File: src/rtl/jk_bank_sched.sv
`default_nettype none
// ============================================================================
//  Module   : jk_bank_sched
//  Purpose  : Command scheduler for a bank of WIDTH JK flip-flops. Two
//             requesters (A, B) issue per-bit hold/clear/set/toggle commands
//             over valid/ready handshakes. The winner is registered onto the
//             J/K drive vectors and a shadow copy of the bank state (q) is
//             kept. Toggle commands with a nonzero count expand into a
//             multi-cycle toggle burst.
//  Ports    : clk, rst              - clock, synchronous active-high reset
//             a_valid/a_ready/a_op/a_mask/a_cnt - requester A command channel
//             b_valid/b_ready/b_op/b_mask/b_cnt - requester B command channel
//             j, k                  - registered J/K drive to the bank
//             q                     - shadow bank state
//             busy                  - high while a toggle burst is running
//             grant_b               - last accepted requester (0 = A, 1 = B)
//  Config   : JK_SCHED_RR_EN defined   -> round-robin arbitration
//             JK_SCHED_RR_EN undefined -> fixed priority, A wins
//  Revision : 1.0 - initial release
// ============================================================================
module jk_bank_sched #(
    parameter int WIDTH = 8,
    parameter int CNT_W = 4
) (
    input  logic             clk,
    input  logic             rst,
    input  logic             a_valid,
    output logic             a_ready,
    input  logic [1:0]       a_op,
    input  logic [WIDTH-1:0] a_mask,
    input  logic [CNT_W-1:0] a_cnt,
    input  logic             b_valid,
    output logic             b_ready,
    input  logic [1:0]       b_op,
    input  logic [WIDTH-1:0] b_mask,
    input  logic [CNT_W-1:0] b_cnt,
    output logic [WIDTH-1:0] j,
    output logic [WIDTH-1:0] k,
    output logic [WIDTH-1:0] q,
    output logic             busy,
    output logic             grant_b
);

    localparam logic [0:0] c_st_idle  = 1'b0;
    localparam logic [0:0] c_st_burst = 1'b1;
    localparam logic [1:0] c_op_tog   = 2'b11;

    logic [0:0]       r_state, w_state_nxt;
    logic [CNT_W-1:0] r_rem, w_rem_nxt;
    logic [WIDTH-1:0] r_mask, w_mask_nxt;
    logic [WIDTH-1:0] r_j, r_k, r_q;
    logic [WIDTH-1:0] w_j_nxt, w_k_nxt, w_q_nxt;
    logic             r_grant_b, w_grant_b_nxt;

    logic             w_idle;
    logic             w_sel_b;
    logic             w_xfer;
    logic [1:0]       w_op;
    logic [WIDTH-1:0] w_mask;
    logic [CNT_W-1:0] w_cnt;

    // Readies are gated by rst so nothing is handed over on a reset edge.
    assign w_idle = (r_state == c_st_idle) & ~rst;

`ifdef JK_SCHED_RR_EN
    // Pointer names the requester that wins a tie; after every transfer it
    // moves to the requester that was not just served.
    logic r_ptr_b;

    always_ff @(posedge clk) begin
        if (rst) begin
            r_ptr_b <= 1'b0;
        end else if (w_xfer) begin
            r_ptr_b <= ~w_sel_b;
        end
    end

    assign w_sel_b = b_valid & (~a_valid | r_ptr_b);
`else
    assign w_sel_b = b_valid & ~a_valid;
`endif

    assign a_ready = w_idle & a_valid & ~w_sel_b;
    assign b_ready = w_idle & w_sel_b;
    assign w_xfer  = a_ready | b_ready;

    assign w_op   = w_sel_b ? b_op   : a_op;
    assign w_mask = w_sel_b ? b_mask : a_mask;
    assign w_cnt  = w_sel_b ? b_cnt  : a_cnt;

    always_comb begin
        w_state_nxt   = r_state;
        w_rem_nxt     = r_rem;
        w_mask_nxt    = r_mask;
        w_grant_b_nxt = r_grant_b;
        w_j_nxt       = '0;
        w_k_nxt       = '0;
        case (r_state)
            c_st_idle: begin
                if (w_xfer) begin
                    // op[1] selects J (set/toggle), op[0] selects K (clear/toggle)
                    w_j_nxt       = w_mask & {WIDTH{w_op[1]}};
                    w_k_nxt       = w_mask & {WIDTH{w_op[0]}};
                    w_grant_b_nxt = w_sel_b;
                    if ((w_op == c_op_tog) && (w_cnt != '0)) begin
                        w_state_nxt = c_st_burst;
                        w_rem_nxt   = w_cnt;
                        w_mask_nxt  = w_mask;
                    end
                end
            end
            c_st_burst: begin
                w_j_nxt   = r_mask;
                w_k_nxt   = r_mask;
                w_rem_nxt = r_rem - CNT_W'(1);
                if (r_rem == CNT_W'(1)) begin
                    w_state_nxt = c_st_idle;
                end
            end
            default: begin
                w_state_nxt = c_st_idle;
            end
        endcase
    end

    // JK next-state applied to the shadow copy with the values being driven.
    assign w_q_nxt = (r_q & ~w_k_nxt) | (~r_q & w_j_nxt);

    always_ff @(posedge clk) begin
        if (rst) begin
            r_state   <= c_st_idle;
            r_rem     <= '0;
            r_mask    <= '0;
            r_j       <= '0;
            r_k       <= '0;
            r_q       <= '0;
            r_grant_b <= 1'b0;
        end else begin
            r_state   <= w_state_nxt;
            r_rem     <= w_rem_nxt;
            r_mask    <= w_mask_nxt;
            r_j       <= w_j_nxt;
            r_k       <= w_k_nxt;
            r_q       <= w_q_nxt;
            r_grant_b <= w_grant_b_nxt;
        end
    end

    assign j       = r_j;
    assign k       = r_k;
    assign q       = r_q;
    assign busy    = (r_state == c_st_burst);
    assign grant_b = r_grant_b;

endmodule
`default_nettype wire

File: config.mk
export PLATFORM = ihp-sg13g2
export DESIGN_NAME = jk_bank_sched
export DESIGN_NICKNAME = d
export VERILOG_FILES = /design/src/rtl/jk_bank_sched.sv
export SDC_FILE = /design/constraint.sdc
export NUM_CORES = 1
export LEC_CHECK = 0
export BUFFER_PORTS_ARGS = -buffer_cell sg13g2_buf_2
export CORE_ASPECT_RATIO = 1.4
export CORE_MARGIN = 30
export CORE_UTILIZATION = 52
export DETAILED_ROUTE_END_ITERATION = 7
export PLACE_DENSITY = 0.89
export SLEW_MARGIN = 20
export SYNTH_ARGS = -nofsm -noshare
export SYNTH_HDL_FRONTEND = slang
export SYNTH_SLANG_ARGS = --single-unit
File: constraint.sdc
create_clock -name clk -period 1.27 [get_ports clk]
set_input_delay 0.1905 -clock clk [delete_from_list [all_inputs] [get_ports clk]]
set_output_delay 0.1905 -clock clk [all_outputs]
set_load 0.02 [all_outputs]
==> Yosys cells after proc, flatten, opt, wreduce, memory -nomap -nowiden <==
Cells that the tools add are included.
{ "totals": {"regBits": 38, "inputBits": 32, "out_inout_bits": 28, "elab_cells": 48} }
{ "op_classes": {"n_addsub": 1, "eq_ne": 4, "n_mux": 14, "n_bitwise": 17, "reduce_logical": 5} }
{ "ops": {"columns": ["op", "n"], "rows": [
  ["$and 8x8->8", 4],
  ["$pmux 8 s2", 2],
  ["$mux 8", 3],
  ["$not 8->8", 2],
  ["$mux 4", 3],
  ["$or 8x8->8", 1],
  ["$pmux 4 s2", 1],
  ["$and 1x1->1", 5],
  ["$eq 4x1->1 const B", 1],
  ["$not 1->1", 4],
  ["$reduce_and 2->1", 2],
  ["$reduce_bool 4->1", 1],
  ["$sub 4x1->4 const B", 1],
  ["$mux 1", 3],
  ["$reduce_and 3->1", 1],
  ["$eq 2x2->1 const B", 1],
  ["$mux 2", 1],
  ["$ne 2x1->1 const B", 1],
  ["$ne 2x2->1 const B", 1],
  ["$pmux 1 s2", 1],
  ["$logic_and 1x1->1", 1],
  ["$or 1x1->1", 1]
]} }

==> Longest topological paths before layout <==
Gate-level depths: netlist of run 1.
{ "logic_depth": {"depth_word": 10, "mapped_depth": 7, "mapped_depth_nobuf": 5} }

==> Least setup slack after synthesis of run 1 <==
No wires, ideal clock.
{ "synth_path": {"path_kind": "input-to-reg", "from": "input port b_valid", "to": "register r_mask[0]", "setup_time_ps": 127, "arrival_ps": 900, "required_ps": 1143, "path_slack_ps": 243, "path_stages": 6, "n_path_buf": 1, "path_cell_list": "nor2b_2 nor3_1 o21ai_1 buf_4 nor2b_1 nor3_2"} }
{ "synth_between": {"elab_chain_len": 5, "word_cells_on_any_way": 12, "cone_classes": "1 x eq/ne; 3 x mux; 5 x bitwise; 3 x reduce/logical"} }
{ "synth_rtl": {"columns": ["item", "line", "rtl"], "rows": [
  ["start: declaration", "32", "input logic b_valid,"],
  ["$and 1x1->1 *", "80", "assign w_sel_b = b_valid & ~a_valid;"],
  ["$mux 2 (tied with other cells)", "87", "assign w_op = w_sel_b ? b_op : a_op;"],
  ["$eq 2x2->1 (tied with other cells)", "105", "if ((w_op == c_op_tog) && (w_cnt != '0)) begin"],
  ["$logic_and 1x1->1 or $or 1x1->1 (tied branches)", "105, 85", null],
  ["$reduce_and 3->1 (no source line)", null, null],
  ["end signal: assignment", "141", "r_mask <= w_mask_nxt;"],
  ["end: declaration", "50", "logic [WIDTH-1:0] r_mask, w_mask_nxt;"]
]} }
Mark *: on every way between the ends. The rest lies on a longest branch, timed or not.
A chain may end at the register's enable or synchronous reset.

==> Worst setup path in the final report of run 1 <==
{ "layout_path": {"from": "register r_state, in the netlist busy", "to": "register r_mask[6]"} }
{ "layout_between": {"elab_chain_len": 6, "word_cells_on_any_way": 7, "cone_classes": "6 x bitwise; 1 x reduce/logical"} }
{ "layout_rtl": {"columns": ["item", "line", "rtl"], "rows": [
  ["start: declaration", "48", "logic [0:0] r_state, w_state_nxt;"],
  ["start signal: assignment", "131", "r_state <= c_st_idle;"],
  ["start signal: assignment", "139", "r_state <= w_state_nxt;"],
  ["$not 1->1 (no source line) *", null, null],
  ["$and 1x1->1", "63", "assign w_idle = (r_state == c_st_idle) & ~rst;"],
  ["$and 1x1->1 (2 in a row)", "83", "assign a_ready = w_idle & a_valid & ~w_sel_b;"],
  ["$or 1x1->1", "85", "assign w_xfer = a_ready | b_ready;"],
  ["$reduce_and 3->1 (no source line) *", null, null]
]} }
Marks and branches as above.

==> results by group, run 1 <==
Synthesis
  • Cell Area, Synth: 0.00340 mm^2
  • Dominant synthesized flop cell: dfrbpq_1
  • Synth area leaders: dfrbpq_1 55%, mux2_1 6.4%, nor2_1 6.0%
  • Average cell area after synthesis: approximately 18 um^2
  • Cells after Synth: between 150 and 200
  • Yosys warns: 1
  • Area leader, netlist: dfrbpq_1
  • Sequential area share after synthesis: 0.547
  • Synth Register Bits: 38
  • Share of the synthesized area in the top cell type: 0.547
  • Distinct cell type count after synthesis: 26

Cells and area
  • Final Non-Filler Cells: 304
  • Share of cells above drive strength 1: 0.260
  • Syn-to-layout area delta: 28.4%
  • # fillers: ~330
  • Antenna Cells: 0
  • Nets: 336
  • End-of-flow core utilization: 0.683

Worst setup path
  • Slowest cell on crit path: dfrbpq_1
  • CP delay by family, top: simple AND/OR/NAND/NOR gates
  • Crit path max fanout: 7
  • WP depth: 6
  • WS Path Type: reg2reg
  • Critical path data required time: 1.36 ns
  • FF-to-FF path depth: 6
  • Buf+Inv Stages, Crit Path: 1
  • Crit path DAT: 1.22 ns
  • Nature of the critical path startpoint: register
  • Crit. End Element: register
  • Slowest stage delay, CP: 0.20 ns
  • Crit-path cells: or2_1 > a21oi_2 > o21ai_1 > buf_1 > nor2b_1 > nor3_2

STA
  • Setup violators final: 0
  • Clock Skew: 0.00629 ns
  • Min cycle time layout: 1.13 ns
  • F_max: 883 MHz
  • Max-fanout violation count: 0
  • RSZ-0062 raised after global routing: false
  • Final number of hold-violating endpoints: 0
  • Worst-Margin Slew: 0.228 ns
  • Pins Over Slew Limit: 0
  • Post-route setup TNS: 0 ns
  • Slew HR: 0.909
  • Period utilization: 0.891

Clock tree
  • Inserted Clock Buffers: 9
  • CTS tree: built
  • Clk sinks: 38
  • Clk root buf: buf_4
  • Skew-Pair Late Insertion Delay: 0.22 ns
  • Clk slew on worst S/H paths: 0.04 ns
  • Max Root-Sink Buffers: 2
  • CTS HTree Levels: 3
  • # hold bufs at CTS: 0
  • Post-CTS Setup Bufs: 0
  • Cts repair resizes: 0

Routing
  • Via count: 1620
  • DR top layer: Metal4
  • Metal4 Wirelength: 215 um
  • Residual DRC count: 0
  • WL final: 7140 um
  • DR iter-0 viols: 118
  • Vias per inst: 5.33
  • Pre-Repair DR Iteration Count: 4
  • Metal3 Routed Length: 2820 um
  • Wl on Metal2: between 4000 and 5000 um
  • Final ANT Viol Nets: 0
  • Avg WL per Cell: about 23 um

Place
  • Final RePlAce weighted congestion: 0.557
  • Placed Instances: 293
  • # port buffers: between 50 and 60
  • DP HPWL: ~6000 um

Flow run
  • Max cap viols: 0

Global route
  • GRT overflow: 0
  • Initial antenna violation count: 0
  • First-pass GRT wire length: 11100 um
  • Via count of the first global-routing pass: about 1.7k
  • Largest net degree at the start of global routing: 9
  • GR Util All Layers: 0.0514

Outcome
  • Status: finished, final reports clean

Floorplanning
  • Io pins: 60
  • Die width: between 100 and 150 um
  • Die area: 0.0200 mm^2
  • Tap cell count: 0
  • FP Rows: 25
  • Starting density of the core: 0.532
  • Die height: 156 um
  • CORE AREA: 0.00640 mm^2

Power and ir drop
  • Power density over the cells: 568 mW/mm^2
  • P_leak: 147 nW
  • Maximum VDD drop: 7770 uV

Min path
  • Cell count of the worst hold path: 3
  • Hold crit path type: in2reg
## path summary, 6_finish.rpt
path / end / slack, ns / from
max: r_mask[6] / 0.14 / busy
min: grant_b / 0.22 / rst
max reg2reg: r_mask[6] / 0.14 / busy
min reg2reg: q[7] / 0.31 / q[7]
## kinds of logic after synthesis
| logic type | count (synthesis) | synth area share |
|---|---|---|
| flip-flops | 38 | 0.547 |
| other | 1 | 0.00213 |
| AND/OR/NAND/NOR | 90 | 0.242 |
| XOR/XNOR | 1 | 0.00427 |
| multiplexers | 12 | 0.0640 |
| AO/OA/AOI/OAI | 35 | 0.105 |
| buffers and inverters | 13 | 0.0357 |
## power breakdown
| part | total (mW) | switching, mW | internal [mW] |
|---|---|---|---|
| registers | 1.71 | 0.0206 | 1.69 |
| logic | 0.258 | 0.142 | 0.115 |
| clock network | 0.517 | 0.253 | 0.264 |
## placed cells by master, fill, tap and decap left out, types with 2 or more instances in the layout
cell type	count
buf_1	16
tiehi	38
nor2b_1	10
buf_2	60
mux2_1	12
o21ai_1	4
nor3_1	4
nand3b_1	2
a21oi_1	12
nor4_1	3
inv_1	5
nand3_1	2
nor2_1	28
buf_4	9
dfrbpq_1	38
nand2_1	10
and2_1	3
a22oi_1	17
nand2b_1	9
nor3_2	8
or2_1	10
## layout make-up
class | count | area, um^2 | area share
Sequential cell | 38 | 1860 | 0.426
Multi-Input combinational cell | 138 | 1410 | 0.323
Timing Repair Buffer | 76 | 660 | 0.151
Tie cell | 38 | 276 | 0.0631
Clock buffer | 9 | 131 | 0.0299
Inverter | 3 | 16.3 | 0.00374
Clock inverter | 2 | 10.9 | 0.00249
## synthesized netlist by cell type, drive strengths merged, types with 4 or more instances
cell and instances:
nor2b 11, o21ai 4, dfrbpq 38, or2 10, buf 10, nor3 12
nand2b 9, mux2 12, nand2 10, nor2 28, a21oi 13, a22oi 17
## layer usage
layer   GRT usage  vias up
Metal4          0        0
Metal3     0.0736       41
Metal1          -      874
Metal2      0.139      705
Metal5          0        -
## registers in the layout, indices dropped and copies added, names as in the netlist
signal   flops
q            8
r_rem        4
grant_b      1
r_mask       8
busy         1
k            8
j            8
## worst reg2reg max path, stage by stage (launching register included)
cell and delay [ns]:
dfrbpq_1 0.20, or2_1 0.15, a21oi_2 0.14, o21ai_1 0.16
buf_1 0.16, nor2b_1 0.11, nor3_2 0.09
## metrics by stage
stage	hold slack (ns)	cell area (um^2)	setup slack, ns	power, mW
6_report	0.222	4370	0.138	2.48
5_1_grt	0.208	4370	0.0570	2.58
4_1_cts	0.208	4370	0.117	2.50
3_5_place_dp	0.298	4230	0.000233	1.98
3_3_place_gp	0.294	4230	0.0322	1.98
2_1_floorplan	0.317	3670	0.243	1.89
Power figures use the tool's default switching activity.
==> inputs of run 2 (changes only) <==
- PLACE_DENSITY: 0.89 -> 0.81
==> results by group, run 2 (synthesized netlist as in run 1, its figures left out) <==
Outcome
  • Status: finished, final reports clean

STA
  • Setup violators final: 0 (unchanged)
  • Period utilization: 0.839 (-0.0521)
  • Slew HR: 0.895 (-0.0146)
  • Final hold slack: 0.145 ns (-0.0769 ns)
  • Max-fanout violation count: 0 (unchanged)
  • Min cycle time layout: 1.07 ns (-0.0662 ns)
  • Clock Skew: 0.00431 ns (-0.00198 ns)
  • Worst-Margin Slew: 0.264 ns (+0.0365 ns)
  • Pins Over Slew Limit: 0 (unchanged)
  • F_max: 938 MHz (+6.2%)
  • RSZ-0062 raised after global routing: false
  • Post-route setup TNS: 0 ns (unchanged)
  • Final number of hold-violating endpoints: 0 (unchanged)

Worst setup path
  • WP depth: 4 (-2)
  • CP delay by family, top: buffers and inverters
  • Crit path max fanout: 7 (unchanged)
  • FF-to-FF path depth: 6 (unchanged)
  • Crit. End Element: output pin
  • Crit-path cells: buf_1 > nor2_1 > and2_1 > buf_2
  • Slowest cell on crit path: dfrbpq_1
  • Crit path DAT: 0.88 ns (-0.34 ns)
  • Buf+Inv Stages, Crit Path: 2 (+1)
  • Critical path data required time: 1.08 ns (-0.28 ns)
  • Slowest stage delay, CP: 0.20 ns (about the same)
  • WS Path Type: reg2out
  • Nature of the critical path startpoint: register

Global route
  • Via count of the first global-routing pass: 1610 (-3.9%)
  • GRT overflow: 0 (unchanged)
  • GR Util All Layers: 0.0493 (-0.00210)
  • First-pass GRT wire length: 10500 um (-5.8%)
  • Largest net degree at the start of global routing: 9 (unchanged)
  • Initial antenna violation count: 0 (unchanged)

Power and ir drop
  • Clock power frac: 0.206 (-0.002)
  • Cell internal pwr: 2.07 mW (about the same)
  • P_leak: 149 nW (+1.2%)
  • Sw power: 0.407 mW (-1.9%)
  • Sw Ratio: 0.165 (-0.00276)
  • Maximum VDD drop: 5290 uV (-32%)
  • Power density over the cells: 565 mW/mm^2 (-0.59%)
  • Power share of the sequential group: 0.690 (+0.002)
  • Logic pwr share: 0.104 (about the same)

Floorplanning
  • Tap cell count: 0 (unchanged)
  • Die height: 156 um (unchanged)
  • FP Rows: 25 (unchanged)
  • CORE AREA: 0.00640 mm^2 (unchanged)
  • Starting density of the core: 0.532 (unchanged)
  • Die area: 0.0200 mm^2 (unchanged)
  • Io pins: 60 (unchanged)
  • Die width: 128 um (unchanged)

Cells and area
  • Commonest non-fill, non-tap cell in the layout: buf_2
  • Share of cells above drive strength 1: 0.255 (-0.00497)
  • Syn-to-layout area delta: 28.7%
  • Final instance area: 0.00438 mm^2 (+0.29%)
  • Nets: 338 (+0.60%)
  • Antenna Cells: 0 (unchanged)
  • Commonest non-fill, non-tap cells in the layout: 59 x buf_2, 38 x dfrbpq_1, 38 x tiehi

Place
  • DP HPWL: 5950 um (-1.3%)
  • Placed cell area: 0.00424 mm^2 (+0.30%)
  • Final RePlAce weighted congestion: 0.530 (-4.9%)
  • # port buffers: 59 (unchanged)

Routing
  • Residual DRC count: 0 (unchanged)
  • Avg WL per Cell: 22.9 um (-2.4%)
  • WL final: 7010 um (-1.7%)
  • Final ANT Viol Nets: 0 (unchanged)
  • Via count: 1588 (-2.0%)
  • DR iter-0 viols: 65 (-45%)
  • Vias per inst: 5.19 (-2.6%)
  • Pre-Repair DR Iteration Count: 4 (unchanged)

Min path
  • Cell count of the worst hold path: 2 (-1)
  • Hold crit path type: in2reg

Clock tree
  • CTS tree: built
  • Clk sinks: 38 (unchanged)
  • Clk slew on worst S/H paths: 0.04 ns (about the same)
  • # hold bufs at CTS: 0 (unchanged)
  • Max Root-Sink Buffers: 2 (unchanged)
  • Inserted Clock Buffers: 9 (unchanged)
  • Skew-Pair Late Insertion Delay: 0.22 ns (about the same)
  • Cts repair resizes: 0 (unchanged)
  • Post-CTS Setup Bufs: 0 (unchanged)
  • Clk root buf: buf_4
  • CTS HTree Levels: 3 (unchanged)

Flow run
  • Max cap viols: 0 (unchanged)
-- run 2: changes by cell type in the layout (fill, tap and decap cells not counted), sizes merged --
| cell | delta |
|---|---|
| buf | +2 |
-- run 2: final cells by class --
cell class / instances / area [um^2]
clock buffers: 9 / 131
clock inverters: 2 / 10.9
fillers: 315 / 2020
inverters: 3 / 16.3
multi-input cells: 138 / 1410
flip-flops and latches: 38 / 1860
tie cells: 38 / 276
repair buffers: 78 / 673
-- run 2: final timing paths --
check,slack [ns],endpoint,start
max,0.20,a_ready,busy
max reg2reg,0.21,q[5],busy
min,0.14,q[4],rst
min reg2reg,0.31,q[7],q[7]
-- run 2: power groups by stage --
stage | Sequential (mW) | Combinational (mW) | Clock [mW]
final | 1.71 | 0.258 | 0.510
after global placement | 1.73 | 0.251 | 0
after global routing | 1.71 | 0.285 | 0.577
after floorplan | 1.74 | 0.147 | 0
after CTS | 1.71 | 0.258 | 0.530
after detailed placement | 1.73 | 0.257 | 0
-- run 2: metrics by stage --
stage	instances	util	total power, mW	setup slack [ns]
3_3_place_gp	295	0.663	1.98	0.0910
5_1_grt	306	0.685	2.57	0.113
6_report	306	0.685	2.48	0.204
4_1_cts	306	0.685	2.50	0.190
3_5_place_dp	295	0.663	1.98	0.0688
2_1_floorplan	227	-	1.89	0.243
-- run 2: per-layer routing --
| layer | vias to the layer above | GRT usage | routed length (um) |
|---|---|---|---|
| Metal5 | - | 0 | 0 |
| Metal4 | 0 | 0.00185 | 190 |
| Metal3 | 28 | 0.0699 | 2780 |
| Metal2 | 680 | 0.132 | 4040 |
| Metal1 | 880 | - | - |
==> inputs of run 3 (changes only) <==
- clock period: 1.27 -> 1 ns (I/O delays scaled with it)
==> results by group, run 3 (synthesized netlist as in run 1, its figures left out) <==
Outcome
  • Status: finished, final reports clean

Min path
  • Cell count of the worst hold path: 4 (+2)
  • Hold Path End: j[0]
  • Hold crit path type: in2reg
  • Worst Hold Launch: b_mask[0]

Clock tree
  • # hold bufs at CTS: 0 (unchanged)
  • Skew-Pair Late Insertion Delay: 0.22 ns (about the same)
  • Clk sinks: 38 (unchanged)
  • Inserted Clock Buffers: 9 (unchanged)
  • CTS tree: built
  • Clk root buf: buf_4
  • Clk slew on worst S/H paths: 0.04 ns (about the same)
  • CTS HTree Levels: 3 (unchanged)
  • Max Root-Sink Buffers: 2 (unchanged)

Routing
  • Metal4 Wirelength: 195 um (+2.6%)
  • Metal3 Routed Length: 2900 um (+4.4%)
  • Final ANT Viol Nets: 0 (unchanged)
  • Residual DRC count: 0 (unchanged)
  • Vias per inst: 4.94 (-4.8%)
  • Via count: 1748 (+10%)
  • WL final: 8050 um (+15%)
  • DR iter-0 viols: 110 (+69%)
  • Pre-Repair DR Iteration Count: 4 (unchanged)
  • Wl on Metal2: 4920 um (+22%)
  • Avg WL per Cell: 22.7 um (-0.74%)

Worst setup path
  • Crit. End Element: register
  • Nature of the critical path startpoint: register
  • R2R setup slack: 0.02 ns (-0.19 ns)
  • Crit path DAT: 1.07 ns (+0.19 ns)
  • WS Path Type: reg2reg
  • Critical path data required time: 1.09 ns (about the same)
  • FF-to-FF path depth: 7 (+1)
  • Worst r2r src: busy
  • R2r endpoint: r_rem[3]
  • Crit path max fanout: 7 (unchanged)

STA
  • Post-route setup TNS: 0 ns (unchanged)
  • Pins Over Slew Limit: 0 (unchanged)
  • Worst-Margin Slew: 0.228 ns (-0.0363 ns)
  • RSZ-0062 raised after global routing: true
  • Min cycle time layout: 0.984 ns
  • Setup violators final: 0 (unchanged)
  • Slew HR: 0.909 (+0.0145)
  • Max-fanout violation count: 0 (unchanged)
  • Period utilization: 0.984
  • Clock Skew: 0.00734 ns (+0.00303 ns)
  • Final number of hold-violating endpoints: 0 (unchanged)
  • F_max: 1020 MHz

Power and ir drop
  • P_leak: 119 nW (-20%)
  • Maximum VDD drop: 7500 uV (+42%)
  • Power density over the cells: 679 mW/mm^2 (+20%)

Cells and area
  • Final instance area: 0.00488 mm^2 (+11%)
  • Share of cells above drive strength 1: 0.271 (+0.0163)
  • Nets: 381 (+13%)
  • # fillers: 321 (+1.9%)
  • Commonest non-fill, non-tap cells in the layout: 63 x buf_2, 55 x buf_1, 38 x tiehi
  • Antenna Cells: 0 (unchanged)
  • Commonest non-fill, non-tap cell in the layout: buf_2
  • Syn-to-layout area delta: 43.4%

Global route
  • GRT overflow: 0 (unchanged)
  • Initial antenna violation count: 0 (unchanged)
  • First-pass GRT wire length: 11600 um (+11%)
  • Via count of the first global-routing pass: 1701 (+5.7%)
  • GR Util All Layers: 0.0558 (+0.00650)
  • Largest net degree at the start of global routing: 9 (unchanged)

Floorplanning
  • FP Rows: 25 (unchanged)
  • Die height: 156 um (unchanged)
  • Die width: 128 um (unchanged)
  • CORE AREA: 0.00640 mm^2 (unchanged)
  • Io pins: 60 (unchanged)
  • Starting density of the core: 0.532 (unchanged)
  • Tap cell count: 0 (unchanged)
  • Die area: 0.0200 mm^2 (unchanged)

Place
  • Final RePlAce weighted congestion: 0.520 (-1.8%)
  • Placed cell area: 0.00461 mm^2 (+8.8%)
  • DP HPWL: 6520 um (+9.6%)
  • # port buffers: 59 (unchanged)

Flow run
  • Max cap viols: 0 (unchanged)
run 3: worst max path at each step:
stage / from / to / depth (start not counted)
floorplan: busy / r_mask[0] / 6
global placement: a_valid / q[1] / 7
detailed placement: b_cnt[2] / r_mask[3] / 8
CTS: busy / q[0] / 6
global route: busy / r_rem[3] / 7
finish: busy / r_rem[3] / 7
run 3: per-stage QoR:
step / cells / setup WS (ns) / hold WS (ns) / total power, mW / util
after floorplan: 227 / 0.0119 / 0.317 / 2.40 / -
after global placement: 336 / -0.0781 / 0.294 / 2.56 / 0.721
after detailed placement: 336 / -0.163 / 0.301 / 2.57 / 0.721
after CTS: 353 / 0.00261 / 0.250 / 3.32 / 0.754
after global routing: 354 / -0.0203 / 0.256 / 3.44 / 0.763
final: 354 / 0.0156 / 0.268 / 3.31 / 0.763
run 3: worst max-delay path, cell delays in order, from the launching register on:
cell,delay (ns)
dfrbpq_2,0.19
or2_1,0.13
a21oi_2,0.09
o21ai_1,0.09
buf_8,0.11
buf_1,0.08
nand2b_1,0.08
a21oi_1,0.08
run 3: what timing repair did:
item	4_1_cts	5_1_grt
gates resized for setup	3	9
pin swaps	1	5
setup endpoints to repair	3	19
setup buffers	1	1
endpoints found under the hold margin	0	0
cloned	0	0
run 3: final cells by class:
type,instances,area [um^2],share of cell area
multi-input combinational,138,1430,0.293
timing repair buffer,121,1110,0.228
inverter,3,16.3,0.00335
tie,38,276,0.0565
clock buffer,14,167,0.0342
sequential,38,1860,0.382
clock inverter,2,10.9,0.00223
run 3: where the power goes:
part | switching [mW] | internal, mW
Combinational | 0.201 | 0.196
Clock | 0.351 | 0.392
Sequential | 0.0287 | 2.14
Total | 0.580 | 2.73
run 3: routing by layer:
layer,vias up,global-route usage,share of wire
Metal3,37,0.0732,0.36
Metal1,968,-,-
Metal4,3,0,0.024
Metal2,740,0.159,0.61
Metal5,-,0,0.0046
